==> config.mk <==
export PLATFORM = ihp-sg13g2
export DESIGN_NAME = param_readback_tx
export DESIGN_NICKNAME = d
export VERILOG_FILES = /design/src/rtl/pulse_pkg.sv /design/src/rtl/uart_tx_byte.sv /design/src/rtl/param_readback_tx.sv
export SDC_FILE = /design/constraint.sdc
export NUM_CORES = 1
export LEC_CHECK = 0
export ABC_AREA = 1
export CAP_MARGIN = 20
export CORE_MARGIN = 20
export CORE_UTILIZATION = 62
export DETAILED_ROUTE_END_ITERATION = 10
export DONT_BUFFER_PORTS = 1
export PLACE_DENSITY_LB_ADDON = 0.05
export SETUP_SLACK_MARGIN = 0.05
export SYNTH_ARGS = -nofsm -noshare
export SYNTH_HDL_FRONTEND = slang
export SYNTH_HIERARCHICAL = 1
export SYNTH_SLANG_ARGS = --single-unit
==> constraint.sdc <==
create_clock -name clk -period 1.7 [get_ports clk]
set_clock_uncertainty 0.1 [all_clocks]
set_input_delay 0.17 -clock clk [delete_from_list [all_inputs] [get_ports clk]]
set_output_delay 0.17 -clock clk [all_outputs]
set_load 0.02 [all_outputs]
==> src/rtl/pulse_pkg.sv <==
// Shared definitions for the pulse-programmer parameter readback frame:
// frame length, sync byte, field byte offsets and the frame FSM states.
package pulse_pkg;

    localparam int unsigned FRAME_LEN      = 20;
    localparam logic [7:0]  HEADER_DEFAULT = 8'hA5;

    // Byte offsets within the frame; multi-byte fields are big-endian from here
    localparam logic [4:0] OFF_HEADER          = 5'd0;
    localparam logic [4:0] OFF_PERIOD          = 5'd1;
    localparam logic [4:0] OFF_P1WIDTH         = 5'd5;
    localparam logic [4:0] OFF_DELAY           = 5'd7;
    localparam logic [4:0] OFF_P2WIDTH         = 5'd9;
    localparam logic [4:0] OFF_PULSE_BLOCK     = 5'd11;
    localparam logic [4:0] OFF_PULSE_BLOCK_OFF = 5'd12;
    localparam logic [4:0] OFF_CPMG            = 5'd14;
    localparam logic [4:0] OFF_NUT_DEL         = 5'd15;
    localparam logic [4:0] OFF_NUT_WID         = 5'd17;
    localparam logic [4:0] OFF_FLAGS           = 5'd18;
    localparam logic [4:0] OFF_CHECKSUM        = 5'(FRAME_LEN - 1);

    typedef enum logic [2:0] {
        S_IDLE,
        S_SNAP,
        S_LOAD,
        S_SEND,
        S_DONE
    } state_t;

endpackage

==> src/rtl/uart_tx_byte.sv <==
// 8N1 byte serializer, LSB first, idle high. byte_done fires one cycle before
// the stop bit ends so a reload in that last cycle gives a gapless next start bit.
module uart_tx_byte #(
    parameter int unsigned CLKS_PER_BIT = 104
) (
    input  logic       clk,
    input  logic       resetn,
    input  logic [7:0] data,
    input  logic       load,
    output logic       tx,
    output logic       byte_done
);

    localparam int unsigned CW        = $clog2(CLKS_PER_BIT);
    localparam logic [CW-1:0] CNT_LAST  = CW'(CLKS_PER_BIT - 1);
    localparam logic [CW-1:0] CNT_EARLY = CW'(CLKS_PER_BIT - 2);
    localparam logic [3:0]    STOP_BIT  = 4'd9;

    logic [CW-1:0] cnt;
    logic [3:0]    bit_idx;
    logic [7:0]    shreg;
    logic          active;

    always_ff @(posedge clk or negedge resetn) begin
        if (!resetn) begin
            tx      <= 1'b1;
            active  <= 1'b0;
            bit_idx <= '0;
            cnt     <= '0;
            shreg   <= '0;
        end else if (load) begin
            tx      <= 1'b0;
            active  <= 1'b1;
            bit_idx <= '0;
            cnt     <= '0;
            shreg   <= data;
        end else if (active) begin
            if (cnt == CNT_LAST) begin
                cnt <= '0;
                if (bit_idx == STOP_BIT) begin
                    active <= 1'b0;
                    tx     <= 1'b1;
                end else begin
                    // ones shift in behind the data, so the ninth shift yields the stop bit
                    bit_idx <= bit_idx + 4'd1;
                    tx      <= shreg[0];
                    shreg   <= {1'b1, shreg[7:1]};
                end
            end else begin
                cnt <= cnt + 1'b1;
            end
        end
    end

    assign byte_done = active && (bit_idx == STOP_BIT) && (cnt == CNT_EARLY);

endmodule

==> src/rtl/param_readback_tx.sv <==
// Snapshots the live pulse-timing parameters on start and sends them as one
// 20-byte UART frame: header, big-endian fields, flags, XOR checksum.
module param_readback_tx
    import pulse_pkg::*;
#(
    parameter int unsigned CLKS_PER_BIT = 104,
    parameter logic [7:0]  HEADER       = HEADER_DEFAULT
) (
    input  logic        clk,
    input  logic        resetn,
    input  logic        start,
    input  logic [31:0] period,
    input  logic [15:0] p1width,
    input  logic [15:0] delay,
    input  logic [15:0] p2width,
    input  logic [7:0]  pulse_block,
    input  logic [15:0] pulse_block_off,
    input  logic [7:0]  cpmg,
    input  logic [15:0] nut_del,
    input  logic [7:0]  nut_wid,
    input  logic        block,
    output logic        RS232_Tx,
    output logic        busy,
    output logic        done
);

    state_t state, state_next;
    logic [4:0] idx;
    logic [OFF_FLAGS:OFF_PERIOD][7:0] shadow;
    logic [7:0] csum;
    logic [7:0] cur_byte;
    logic       last_done;
    logic       load;
    logic       byte_done;

    always_comb begin
        if (idx == OFF_HEADER)
            cur_byte = HEADER;
        else if (idx == OFF_CHECKSUM)
            cur_byte = csum;
        else
            cur_byte = shadow[idx];
    end

    always_ff @(posedge clk or negedge resetn) begin
        if (!resetn) begin
            state     <= S_IDLE;
            idx       <= '0;
            shadow    <= '0;
            csum      <= '0;
            last_done <= 1'b0;
        end else begin
            state <= state_next;
            case (state)
                S_SNAP: begin
                    shadow[OFF_PERIOD]              <= period[31:24];
                    shadow[OFF_PERIOD + 5'd1]       <= period[23:16];
                    shadow[OFF_PERIOD + 5'd2]       <= period[15:8];
                    shadow[OFF_PERIOD + 5'd3]       <= period[7:0];
                    shadow[OFF_P1WIDTH]             <= p1width[15:8];
                    shadow[OFF_P1WIDTH + 5'd1]      <= p1width[7:0];
                    shadow[OFF_DELAY]               <= delay[15:8];
                    shadow[OFF_DELAY + 5'd1]        <= delay[7:0];
                    shadow[OFF_P2WIDTH]             <= p2width[15:8];
                    shadow[OFF_P2WIDTH + 5'd1]      <= p2width[7:0];
                    shadow[OFF_PULSE_BLOCK]         <= pulse_block;
                    shadow[OFF_PULSE_BLOCK_OFF]     <= pulse_block_off[15:8];
                    shadow[OFF_PULSE_BLOCK_OFF+5'd1]<= pulse_block_off[7:0];
                    shadow[OFF_CPMG]                <= cpmg;
                    shadow[OFF_NUT_DEL]             <= nut_del[15:8];
                    shadow[OFF_NUT_DEL + 5'd1]      <= nut_del[7:0];
                    shadow[OFF_NUT_WID]             <= nut_wid;
                    shadow[OFF_FLAGS]               <= {7'b0, block};
                    idx       <= '0;
                    csum      <= '0;
                    last_done <= 1'b0;
                end
                S_LOAD: begin
                    if (idx != OFF_HEADER && idx != OFF_CHECKSUM)
                        csum <= csum ^ cur_byte;
                end
                S_SEND: begin
                    if (byte_done) begin
                        if (idx != OFF_CHECKSUM)
                            idx <= idx + 5'd1;
                        else
                            last_done <= 1'b1;
                    end
                end
                default: ;
            endcase
        end
    end

    // Inter-byte reloads land in the last stop-bit cycle; the final byte waits
    // one extra cycle (last_done) so done follows the full stop bit.
    always_comb begin
        state_next = state;
        load       = 1'b0;
        busy       = 1'b0;
        done       = 1'b0;
        case (state)
            S_IDLE: if (start) state_next = S_SNAP;
            S_SNAP: begin
                busy       = 1'b1;
                state_next = S_LOAD;
            end
            S_LOAD: begin
                busy       = 1'b1;
                load       = 1'b1;
                state_next = S_SEND;
            end
            S_SEND: begin
                busy = 1'b1;
                if (byte_done && idx != OFF_CHECKSUM)
                    state_next = S_LOAD;
                else if (last_done)
                    state_next = S_DONE;
            end
            S_DONE: begin
                done       = 1'b1;
                state_next = S_IDLE;
            end
            default: state_next = S_IDLE;
        endcase
    end

    uart_tx_byte #(
        .CLKS_PER_BIT(CLKS_PER_BIT)
    ) u_tx (
        .clk      (clk),
        .resetn   (resetn),
        .data     (cur_byte),
        .load     (load),
        .tx       (RS232_Tx),
        .byte_done(byte_done)
    );

endmodule
# After elaboration in Yosys (flattened, before gate mapping)
# Cells that the tools add are included.
# word_totals
reg_bits,175
output_inout_bits,3
# classes
n_lt_le_gt_ge,1
n_eq_ne,16
n_reduce_logical,18
add_sub_neg,3
bitwise,1
n_mux,38
# ops
operator,count
$mux W8,8
$bmux W8 S5,1
$mux W7,3
$mux W4,4
$pmux W8 S2,1
$eq A7 B7 Y1 const B,2
$mux W1,13
$ne A2 B2 Y1 const B,6
$pmux W3 S4,1
$mux W5,2
$pmux W5 S2,1
$mux W3,3
$reduce_and A3 Y1,3
$reduce_bool A2 Y1,4
$xor A8 B8 Y8,1
$add A7 B1 Y7 const B,1
$eq A3 B2 Y1 const B,2
$lt A5 B6 Y1 const B,1
$reduce_and A2 Y1,3
$add A5 B1 Y5 const B,1
$eq A5 B5 Y1 const B,1
$logic_not A5 Y1,1
$ne A5 B5 Y1 const B,1
$reduce_bool A5 Y1,1
9 further kinds,12

# Logic depth before layout (Yosys ltp)
# Gate-level depths: netlist of run 1.
# logic_depth
depth_word,7
mapped_depth,16

# By module
# Netlist of run 1, hierarchy kept.
# modules_own_cells
mod,n_inst,cells_each,area_each_um2,seq_area_each_um2
param_readback_tx,1,734,13838.1,7544.3
uart_tx_byte,1,138,2208.1,1028.8

# Worst setup path before layout of run 1
# OpenSTA, ideal clock, no wires.
# synth_path
path_kind,register -> register
start,register idx[0]
end,register u_tx.shreg[2]
setup_slack_ns,0.357
n_path_buf,4
arrival_ns,1.122
setup_time_ns,0.120
t_required_ns,1.480
stages_incl_launch_ff,16
cell_sequence,dfrbpq_1 buf_8 inv_8 nor2_2 buf_8 buf_8 buf_8 nand2_1 a21oi_1 nor2_1 nand2_1 nand2_1 nand2_2 mux2_1 nand4_1 nand2_2
# synth_between
elab_chain_len,5
# synth_rtl
element,line,rtl
"start, declared",param_readback_tx.sv:28,logic [4:0] idx;
"start signal, assigned",param_readback_tx.sv:85,idx <= idx + 5'd1;
$bmux W8 S5,param_readback_tx.sv:42,cur_byte = shadow[idx];
$mux W8 (implied by the code),param_readback_tx.sv:42,
$mux W8,param_readback_tx.sv:39,else if (idx == OFF_CHECKSUM)
$mux W8 (*),param_readback_tx.sv:37,if (idx == OFF_HEADER)
net cur_byte[2],param_readback_tx.sv:31,logic [7:0] cur_byte;
$mux W8 (*),uart_tx_byte.sv:31,end else if (load) begin
"end signal, assigned",uart_tx_byte.sv:36,shreg <= data;
"end signal, assigned",uart_tx_byte.sv:47,"shreg <= {1'b1, shreg[7:1]};"
"end, declared",uart_tx_byte.sv:21,logic [7:0] shreg;
# Mark *: on every way through the listed nets, which the timed path passes. The rest lies on a longest branch. The select of a mux whose other input is x is not followed.
# A chain may end at the register's enable or synchronous reset.

==> flow_metrics.py, run 1 <==
metrics = {
    "outcome": {
        "outcome": "complete, but fails checks",
        "failed_checks": "fanout limit",
    },
    "clock_network": {
        "numCtsBuffers": 49,
        "cts_tree": "done",
        "cts_htree_levels": 5,
        "clk_pin_slew_worst_paths_ns": 0.03,
        "ctsLongestPathBuffers": 3,
        "root_buffer": "buf_8",
        "insertion_delay_ns": 0.37,
        "clock_sinks": 175,
    },
    "worst_setup_path": {
        "crit_required_ns": 1.83,
        "critPathMostFrequentCell": "buf_16",
        "slowest_delay_ns": 0.92,
        "cp_max_fo": 70,
        "crit_path_top_delay_cell": "dlygate4sd3_1",
        "crit_arrival_ns": 1.80,
        "crit_chain": "dlygate4sd3_1 > buf_16 > buf_16 > buf_16",
        "cp-end-kind": "async pin",
        "crit_family": "buffers and inverters",
        "path_buf_inv": 4,
        "worstSetupPathType": "in2async",
        "cp-start-kind": "input port",
    },
    "drt": {
        "wire_per_inst_um": 33.3,
        "wl_metal2_um": 19500,
        "routed_wl_um": 37100,
        "maxUsedRoutingLayer": "Metal5",
        "vias_per_cell": 6.59,
        "dr.pass1.iters": 5,
        "vias": 7336,
        "wl_metal3_um": 15800,
        "ant_nets": 0,
        "metal4_length_um": 1780,
        "drt_iter0_drc": 491,
        "drc_errors": 0,
    },
    "timing": {
        "max_freq_mhz": 597,
        "fin_tns_setup_ns": 0,
        "fin_crit_ns": 1.67,
        "max_slew_margin_pct": 65.9,
        "rsz0062_at_grt": "yes",
        "hold_viol_final": 0,
        "timing.hold.ws_ns": 0.183,
        "setup_viol": 0,
        "tightestPinTransition_ns": 0.854,
        "slew_violations": 0,
        "timing.final.crit_share_pct": 98.5,
        "drv_fanout": 5,
    },
    "hold_path": {
        "holdCritPathClass": "in2reg",
    },
    "layout": {
        "final_core_util_pct": 80.9,
        "area_delta_synth_final_pct": 25.3,
        "nFillCells": 812,
        "multi_input_area_um2": 6470,
        "drive_above_1_share_pct": 13.9,
        "fin_nets": 1241,
        "n_antenna_cell": 0,
        "seq_area_um2": 8580,
    },
    "power": {
        "peakVddDrop_uv": 7220,
        "p_per_area_nw_per_um2": 513,
        "cellLeakagePower_nw": 507,
    },
    "die": {
        "fp.dieArea_um2": 40400,
        "rows": 41,
        "die_h_um": 201,
        "coreArea_um2": 24800,
        "num_io_pins": 143,
        "initial_core_util_pct": 64.6,
        "die_w_um": 201,
        "tap_cells": 0,
    },
    "synth": {
        "yosys_most_used_dff": "dfrbpq_1",
        "synth_compound_gate_area_share_pct": 4.41,
        "ys_top_cells_by_area": "dfrbpq_1 (53%), mux2_1 (15%), nand2_1 (7.1%)",
        "synth_mux_area_share_pct": 14.7,
        "postSynthAreaPerCell_um2": 18.4,
        "synth_warnings": 4,
        "synthSimpleGateAreaFrac_pct": 21.0,
        "ys_seq_area_share_pct": 53.4,
        "syn_inst": 872,
        "synth_nets": 1012,
        "ys_ff_latch": 175,
        "ys_types": 30,
        "synthXorXnorAreaFrac_pct": 0.0905,
        "yosysTopAreaCell": "dfrbpq_1",
        "netlist_area_um2": 16000,
        "synth_comb_area_leader": "simple AND/OR/NAND/NOR gates",
        "synth_top_area_share_pct": 53.4,
    },
    "grt": {
        "antenna_found_initial": 0,
        "grt_pass1_wl_um": 53600,
        "gr-usage-all-layers_pct": 11.7,
        "grt_overflow_total": 0,
        "grt_max_degree": 176,
        "grt_pass1_vias": 7313,
    },
    "placement": {
        "place.gp.congestion": 0.564,
        "numPortBuffers": 0,
        "post-dp-hpwl_um": 23000,
    },
    "flow_run": {
        "drv_cap": 0,
    },
}
cells in the mapped netlist (6+ instances only):
master / number
nor2b_2: 6
mux2_1: 130
inv_1: 35
dfrbpq_1: 175
nor2_1: 66
inv_2: 6
buf_8: 12
a21oi_1: 26
nand2_2: 42
nand3_1: 43
nand4_1: 16
o21ai_1: 40
nor2b_1: 44
nor3_1: 11
buf_2: 22
nand2_1: 157
a22oi_1: 10
placed cells by master, fill, tap and decap left out, drive strengths merged:
master and count:
o21ai 40, and2 1, a22oi 10, inv 62
mux2 130, nand2 199, nand3b 1, nand2b 5
nand4 16, nor2b 50, xor2 1, nand3 43
buf 132, nor4 1, dfrbpq 175, a21oi 26
nor3 12, nor2 71, dlygate4sd3 139
metrics by stage:
| stage | setup slack, ns | total power [mW] | area [um2] | cells |
|---|---|---|---|---|
| after global routing | -0.0854 | 10.5 | 20100 | 1114 |
| after detailed placement | 0.00248 | 5.81 | 16000 | 904 |
| after floorplan | 0.357 | 5.77 | 16000 | 872 |
| after CTS | 0.0532 | 10.1 | 19900 | 1106 |
| after global placement | 0.0328 | 5.80 | 16000 | 904 |
| final | 0.0262 | 10.3 | 20100 | 1114 |
flip-flops by register name, summed over array words and instances, names as in the netlist:
name	count
u_tx/tx	1
shadow	137
idx	5
u_tx/shreg	8
csum	8
last_done	1
u_tx/bit_idx	4
state	3
u_tx/cnt	7
u_tx/active	1
tightest hold or removal path, delay by kind of cell:
kind / cells / cell delay (ns)
AND/OR/NAND/NOR: 1 / 0.05
AO/OA/AOI/OAI: 1 / 0.04
buffers and inverters: 1 / 0.36
final timing paths:
| check | cells past startpoint | slack [ns] | endpoint | startpoint |
|---|---|---|---|---|
| min reg2reg | 2 | 0.19 | u_tx/tx$_DFFE_PN1P_ | u_tx/tx$_DFFE_PN1P_ |
| min in group asynchronous | 1 | 0.94 | shadow[86]$_DFFE_PN0P_ | resetn |
| max | 4 | 0.03 | shadow[48]$_DFFE_PN0P_ | resetn |
| max in group clk | 14 | 0.04 | u_tx/shreg[6]$_DFFE_PN0P_ | idx[0]$_DFFE_PN0P_ |
| max reg2reg | 14 | 0.04 | u_tx/shreg[6]$_DFFE_PN0P_ | idx[0]$_DFFE_PN0P_ |
| min | 3 | 0.18 | shadow[44]$_DFFE_PN0P_ | p1width[4] |
report_power, final:
part           total (mW)  switching (mW)  internal (mW)
clock network        4.23            1.41           2.82
registers            5.64          0.0646           5.58
logic               0.431           0.151          0.280
per-layer routing:
metal	track usage, %	vias up
Metal1	-	3526
Metal2	30.5	3527
Metal3	17.6	281
Metal4	0.255	2
Metal5	0	-
repair_timing:
item	4_1_cts	5_1_grt
pin swaps	0	2
resized for setup	2	12
setup buffers	0	4
cloned	0	0
hold buffers	138	4
endpoints found under the setup margin	8	18
hold endpoints to repair	222	51
cells by family after synthesis:
group | Yosys count
mux | 130
buf+inv | 91
compound gates | 76
xor+xnor | 1
flops | 175
simple gates | 399
area by class of cell:
class	instances	area share, %
Multi-Input combinational cell	606	32.2
Inverter	47	1.68
Clock inverter	15	0.406
Timing Repair Buffer	222	15.6
Clock buffer	49	7.48
Sequential cell	175	42.7
(Power assumes the default switching activity.)
==> run 2, diff against run 1 <==
--- a/config.mk
+++ b/config.mk
@@ -7,11 +7,11 @@
 export LEC_CHECK = 0
 export ABC_AREA = 1
 export CAP_MARGIN = 20
-export CORE_MARGIN = 20
 export CORE_UTILIZATION = 62
 export DETAILED_ROUTE_END_ITERATION = 10
 export DONT_BUFFER_PORTS = 1
 export PLACE_DENSITY_LB_ADDON = 0.05
+export RECOVER_POWER = 50
 export SETUP_SLACK_MARGIN = 0.05
 export SYNTH_ARGS = -nofsm -noshare
 export SYNTH_HDL_FRONTEND = slang
==> flow_metrics.py, run 2 (synthesis results as in run 1) <==
metrics = {
    "timing": {
        "setup_slack_ns": 0.109,
        "hold_viol_final": 175,
        "setup_viol": 0,
        "fin_crit_ns": 1.59,
        "max_freq_mhz": 629,
        "max_slew_margin_pct": 85.6,
        "timing.final.crit_share_pct": 93.6,
        "rsz0062_at_grt": "yes",
        "fin_tns_setup_ns": 0,
        "slew_violations": 0,
        "drv_fanout": 1,
        "tightestPinTransition_ns": 0.361,
        "timing.hold.ws_ns": -0.192,
    },
    "worst_setup_path": {
        "crit-reg2reg-launch": "idx[0]$_DFFE_PN0P_",
        "worstSetupPathType": "reg2reg",
        "worstRegToRegCells": 13,
        "cp-end-kind": "flip-flop",
        "crit_required_ns": 1.85,
        "cp_max_fo": 7,
        "ff2ff_setup_slack_ns": 0.11,
        "r2r-end": "u_tx/shreg[1]$_DFFE_PN0P_",
        "cp-start-kind": "flip-flop",
        "critPathLaunch": "idx[0]$_DFFE_PN0P_",
        "cp-endpoint": "u_tx/shreg[1]$_DFFE_PN0P_",
        "crit_arrival_ns": 1.74,
    },
    "placement": {
        "placed_cells": 911,
        "post-dp-hpwl_um": 22600,
        "place.gp.congestion": 0.547,
        "numPortBuffers": 0,
        "pre_cts_ws_ns": 0.0207,
        "dpl_cell_area_um2": 16200,
    },
    "layout": {
        "drive_above_1_share_pct": 13.7,
        "regMostFlops": "shadow",
        "final_core_util_pct": 78.8,
        "fin_cells": 1113,
        "design_area_um2": 20100,
        "mostFrequentLayoutCells": "dfrbpq_1 (173), nand2_1 (156), dlygate4sd3_1 (138), mux2_1 (130), nor2_1 (65)",
        "fin_nets": 1240,
        "layout_commonest_cell": "dfrbpq_1",
        "n_antenna_cell": 0,
        "reg.largest.list": "shadow x137, csum x8, u_tx/shreg x8",
        "largest_reg_flops": 137,
        "area_delta_synth_final_pct": 25.0,
    },
    "power": {
        "cellLeakagePower_nw": 535,
        "finalPower_mw": 10.2,
        "peakVddDrop_uv": 17400,
        "p_per_area_nw_per_um2": 509,
    },
    "grt": {
        "grt_pass1_vias": 7306,
        "grt_overflow_total": 0,
        "metal2_usage_pct": 30.8,
        "grt_max_degree": 176,
        "antenna_found_initial": 0,
        "grt_use_metal3_pct": 17.9,
        "grt_pass1_wl_um": 52700,
        "gr-usage-all-layers_pct": 11.9,
        "metal4_usage_pct": 0.255,
        "grt_busiest_layer": "Metal2",
    },
    "drt": {
        "wire_per_inst_um": 30.8,
        "wl_metal3_um": 14900,
        "ant_nets": 0,
        "wl_metal2_um": 18500,
        "drt_iter0_drc": 422,
        "routed_wl_um": 34300,
        "dr.pass1.iters": 5,
        "metal4_length_um": 1010,
        "drc_errors": 0,
        "vias": 7039,
        "vias_per_cell": 6.32,
    },
    "die": {
        "rows": 42,
        "die_h_um": 196,
        "fp.dieArea_um2": 38400,
        "tap_cells": 0,
        "die_w_um": 196,
        "num_io_pins": 143,
        "initial_core_util_pct": 63.0,
        "coreArea_um2": 25500,
    },
    "outcome": {
        "failed_checks": "hold timing, fanout limit",
        "outcome": "complete, but fails checks",
    },
    "clock_network": {
        "ctsHoldBuffers": 138,
        "clk_pin_slew_worst_paths_ns": 0.03,
        "root_buffer": "buf_8",
        "insertion_delay_ns": 0.37,
        "ctsLongestPathBuffers": 3,
        "numCtsBuffers": 49,
        "clock_sinks": 175,
        "cts_htree_levels": 5,
        "cts_tree": "done",
    },
    "hold_path": {
        "holdCritPathClass": "in2async",
    },
    "flow_run": {
        "drv_cap": 0,
    },
}
## run 2: timing repair
item,CTS,global route
hold endpoints to repair,268,93
pin swaps,0,3
gates resized for setup,3,12
setup buffers,0,1
endpoints found under the setup margin,4,14
## run 2: cell type report
| type | count | area [um2] |
|---|---|---|
| Multi-Input combinational cell | 606 | 6450 |
| Fill cell | 920 | 5390 |
| Timing Repair Buffer | 221 | 3100 |
| Clock inverter | 15 | 81.6 |
| Sequential cell | 175 | 8580 |
| Inverter | 47 | 339 |
| Clock buffer | 49 | 1500 |
## run 2: metal layers
| metal | vias up | part of all wire, % |
|---|---|---|
| Metal1 | 3515 | - |
| Metal3 | 183 | 43 |
| Metal2 | 3341 | 54 |
| Metal5 | - | 0 |
| Metal4 | 0 | 2.9 |
## run 2: power by group
group          internal, mW  switching (mW)
clock                  2.82            1.39
sequential             5.58          0.0644
combinational         0.264          0.0844
total                  8.66            1.54
## run 2: worst min path at each step
stage	endpoint	slack, ns	depth (start not counted)	startpoint
after global placement	shadow[69]$_DFFE_PN0P_	0.17	2	p2width[13]
final	shadow[121]$_DFFE_PN0P_	-0.19	0	resetn
after CTS	shadow[121]$_DFFE_PN0P_	-0.16	0	resetn
after floorplan	csum[0]$_DFFE_PN0P_	0.17	0	resetn
after global routing	shadow[129]$_DFFE_PN0P_	-0.18	0	resetn
after detailed placement	shadow[67]$_DFFE_PN0P_	0.18	2	p2width[11]
## run 2: critical path: stages, from the launching register on
cell      delay [ns]
dfrbpq_2        0.25
inv_8           0.05
nor2_2          0.11
buf_8           0.11
nand2_1         0.05
nor2b_1         0.08
nand2_1         0.05
nand3_1         0.15
nand2_1         0.09
nand2_1         0.06
nand2_1         0.07
mux2_1          0.10
nand4_1         0.14
nand2_2         0.06
==> run 3, diff against run 2 <==
--- a/config.mk
+++ b/config.mk
@@ -5,7 +5,6 @@
 export SDC_FILE = /design/constraint.sdc
 export NUM_CORES = 1
 export LEC_CHECK = 0
-export ABC_AREA = 1
 export CAP_MARGIN = 20
 export CORE_UTILIZATION = 62
 export DETAILED_ROUTE_END_ITERATION = 10
==> flow_metrics.py, run 3 <==
metrics = {
    "grt": {
        "grt_pass1_vias": 6876,
        "gr-usage-all-layers_pct": 11.3,
        "antenna_found_initial": 0,
        "grt_pass1_wl_um": 49900,
        "grt_max_degree": 176,
        "grt_overflow_total": 0,
    },
    "layout": {
        "fin_nets": 1072,
        "layout_commonest_cell": "mux2_1",
        "seq_area_um2": 8570,
        "largest_reg_flops": 137,
        "nFillCells": 880,
        "design_area_um2": 19800,
        "area_delta_synth_final_pct": 22.8,
        "reg.largest.list": "shadow x137, csum x8, u_tx/shreg x8",
        "mostFrequentLayoutCells": "mux2_1 (177), dfrbpq_1 (175), dlygate4sd3_1 (138), buf_1 (60), buf_8 (38)",
        "final_core_util_pct": 77.4,
        "multi_input_area_um2": 6580,
        "drive_above_1_share_pct": 8.57,
        "n_antenna_cell": 0,
        "regMostFlops": "shadow",
    },
    "timing": {
        "timing.hold.ws_ns": -0.188,
        "hold_viol_final": 124,
        "max_slew_margin_pct": 86.7,
        "max_freq_mhz": 637,
        "fin_crit_ns": 1.57,
        "drv_fanout": 1,
        "rsz0062_at_grt": "no",
        "fin_tns_setup_ns": 0,
        "setup_viol": 0,
        "tightestPinTransition_ns": 0.334,
        "timing.final.crit_share_pct": 92.4,
        "slew_violations": 0,
    },
    "drt": {
        "wire_per_inst_um": 33.8,
        "metal4_length_um": 860,
        "drc_errors": 0,
        "wl_metal2_um": 16800,
        "routed_wl_um": 31900,
        "wl_metal3_um": 14200,
        "dr.pass1.iters": 5,
        "ant_nets": 0,
        "vias": 6286,
        "drt_iter0_drc": 440,
        "vias_per_cell": 6.65,
    },
    "power": {
        "p_per_area_nw_per_um2": 516,
        "finalPower_mw": 10.2,
        "peakVddDrop_uv": 6260,
        "cellLeakagePower_nw": 560,
    },
    "synth": {
        "yosys_most_used_dff": "dfrbpq_1",
        "synth_warnings": 4,
        "synth_nets": 855,
        "ys_types": 37,
        "netlist_area_um2": 16100,
        "synth.most_common_cell": "mux2_1",
        "ys_seq_area_share_pct": 53.3,
        "ys_ff_latch": 175,
        "synth_common_cells": "mux2_1 (177), dfrbpq_1 (175), nand2_1 (32)",
        "syn_inst": 715,
        "yosysTopAreaCell": "dfrbpq_1",
        "postSynthAreaPerCell_um2": 22.5,
        "synth_top_area_share_pct": 53.3,
        "ys_top_cells_by_area": "dfrbpq_1 (53%), mux2_1 (20%), mux4_1 (4.0%)",
    },
    "clock_network": {
        "cts_setup_buffers": 0,
        "clk_pin_slew_worst_paths_ns": 0.03,
        "clock_sinks": 175,
        "ctsHoldBuffers": 138,
        "root_buffer": "buf_8",
        "ctsLongestPathBuffers": 3,
        "numCtsBuffers": 49,
        "cts_tree": "done",
        "insertion_delay_ns": 0.37,
        "cts_htree_levels": 5,
    },
    "worst_setup_path": {
        "path_buf_inv": 2,
        "crit_arrival_ns": 1.71,
        "crit_family": "compound AO/OA/AOI/OAI gates",
        "crit_path_top_delay_cell": "mux2_1",
        "crit_required_ns": 1.84,
        "cp-start-kind": "flip-flop",
        "slowest_delay_ns": 0.23,
        "cp_max_fo": 8,
        "worstSetupPathType": "reg2reg",
        "cp-end-kind": "flip-flop",
        "crit_chain": "buf_8 > buf_2 > mux2_1 > a221oi_1 > nand3b_1 > a22oi_1 > nand2_1 > nand3_1",
    },
    "die": {
        "coreArea_um2": 25500,
        "initial_core_util_pct": 63.0,
        "rows": 42,
        "num_io_pins": 143,
        "fp.dieArea_um2": 38500,
        "tap_cells": 0,
        "die_w_um": 196,
        "die_h_um": 196,
    },
    "placement": {
        "post-dp-hpwl_um": 21900,
        "numPortBuffers": 0,
        "dpl_cell_area_um2": 15900,
        "place.gp.congestion": 0.554,
    },
    "outcome": {
        "failed_checks": "hold timing, fanout limit",
        "outcome": "complete, but fails checks",
    },
    "flow_run": {
        "drv_cap": 0,
    },
    "hold_path": {
        "holdCritPathClass": "in2async",
    },
}
-- run 3: cells by family after synthesis --
group	synth area share, %
flops	53.3
simple gates	10.8
mux	24.6
xor+xnor	0.361
buf+inv	5.86
compound gates	5.15
-- run 3: metal layers --
| layer | track usage, % | up-vias | share of wire [%] |
|---|---|---|---|
| Metal1 | - | 3188 | - |
| Metal3 | 17.5 | 135 | 45 |
| Metal2 | 28.4 | 2959 | 53 |
| Metal4 | 0.242 | 4 | 2.7 |
| Metal5 | 0 | - | 0.081 |
-- run 3: stage by stage --
stage | cells | worst slack [ns]
floorplan | 715 | 0.397
global placement | 742 | 0.198
detailed placement | 743 | 0.145
CTS | 945 | 0.151
global route | 945 | 0.0550
finish | 945 | 0.129
-- run 3: repair_timing --
| action | 4_1_cts | 5_1_grt |
|---|---|---|
| setup endpoints to repair | 0 | 1 |
| gates resized for setup | 0 | 1 |
| endpoints found under the hold margin | 268 | 90 |
-- run 3: worst reg2reg max path, delay by kind of cell (launching register included) --
family	cells	stage delay [ns]
compound gates	2	0.33
buf+inv	2	0.26
flops	1	0.22
simple gates	3	0.31
mux	1	0.23
-- run 3: cell type report --
cell class / instances / area share, %
multi-input combinational: 474 / 33.3
clock buffer: 49 / 7.61
timing repair buffer: 217 / 14.8
sequential: 175 / 43.4
clock inverter: 15 / 0.413
inverter: 15 / 0.468
-- run 3: report_power, final --
| group | internal [mW] | switching [mW] |
|---|---|---|
| clock | 2.82 | 1.37 |
| sequential | 5.58 | 0.0639 |
| combinational | 0.281 | 0.0798 |
| total | 8.68 | 1.51 |
-- run 3: path summary, 6_finish.rpt --
kind,startpoint,end,slack [ns],cells after the start
worst max-delay path,idx[1]$_DFFE_PN0P_,u_tx/shreg[1]$_DFFE_PN0P_,0.13,8
worst min-delay path,resetn,shadow[75]$_DFFE_PN0P_,-0.19,0
worst max register to register,idx[1]$_DFFE_PN0P_,u_tx/shreg[1]$_DFFE_PN0P_,0.13,8
worst min register to register,last_done$_DFFE_PN0P_,state[2]$_DFFE_PN0P_,0.21,1
max in group asynchronous,resetn,shadow[60]$_DFFE_PN0P_,1.45,0
min in group clk,nut_del[6],shadow[126]$_DFFE_PN0P_,0.19,2
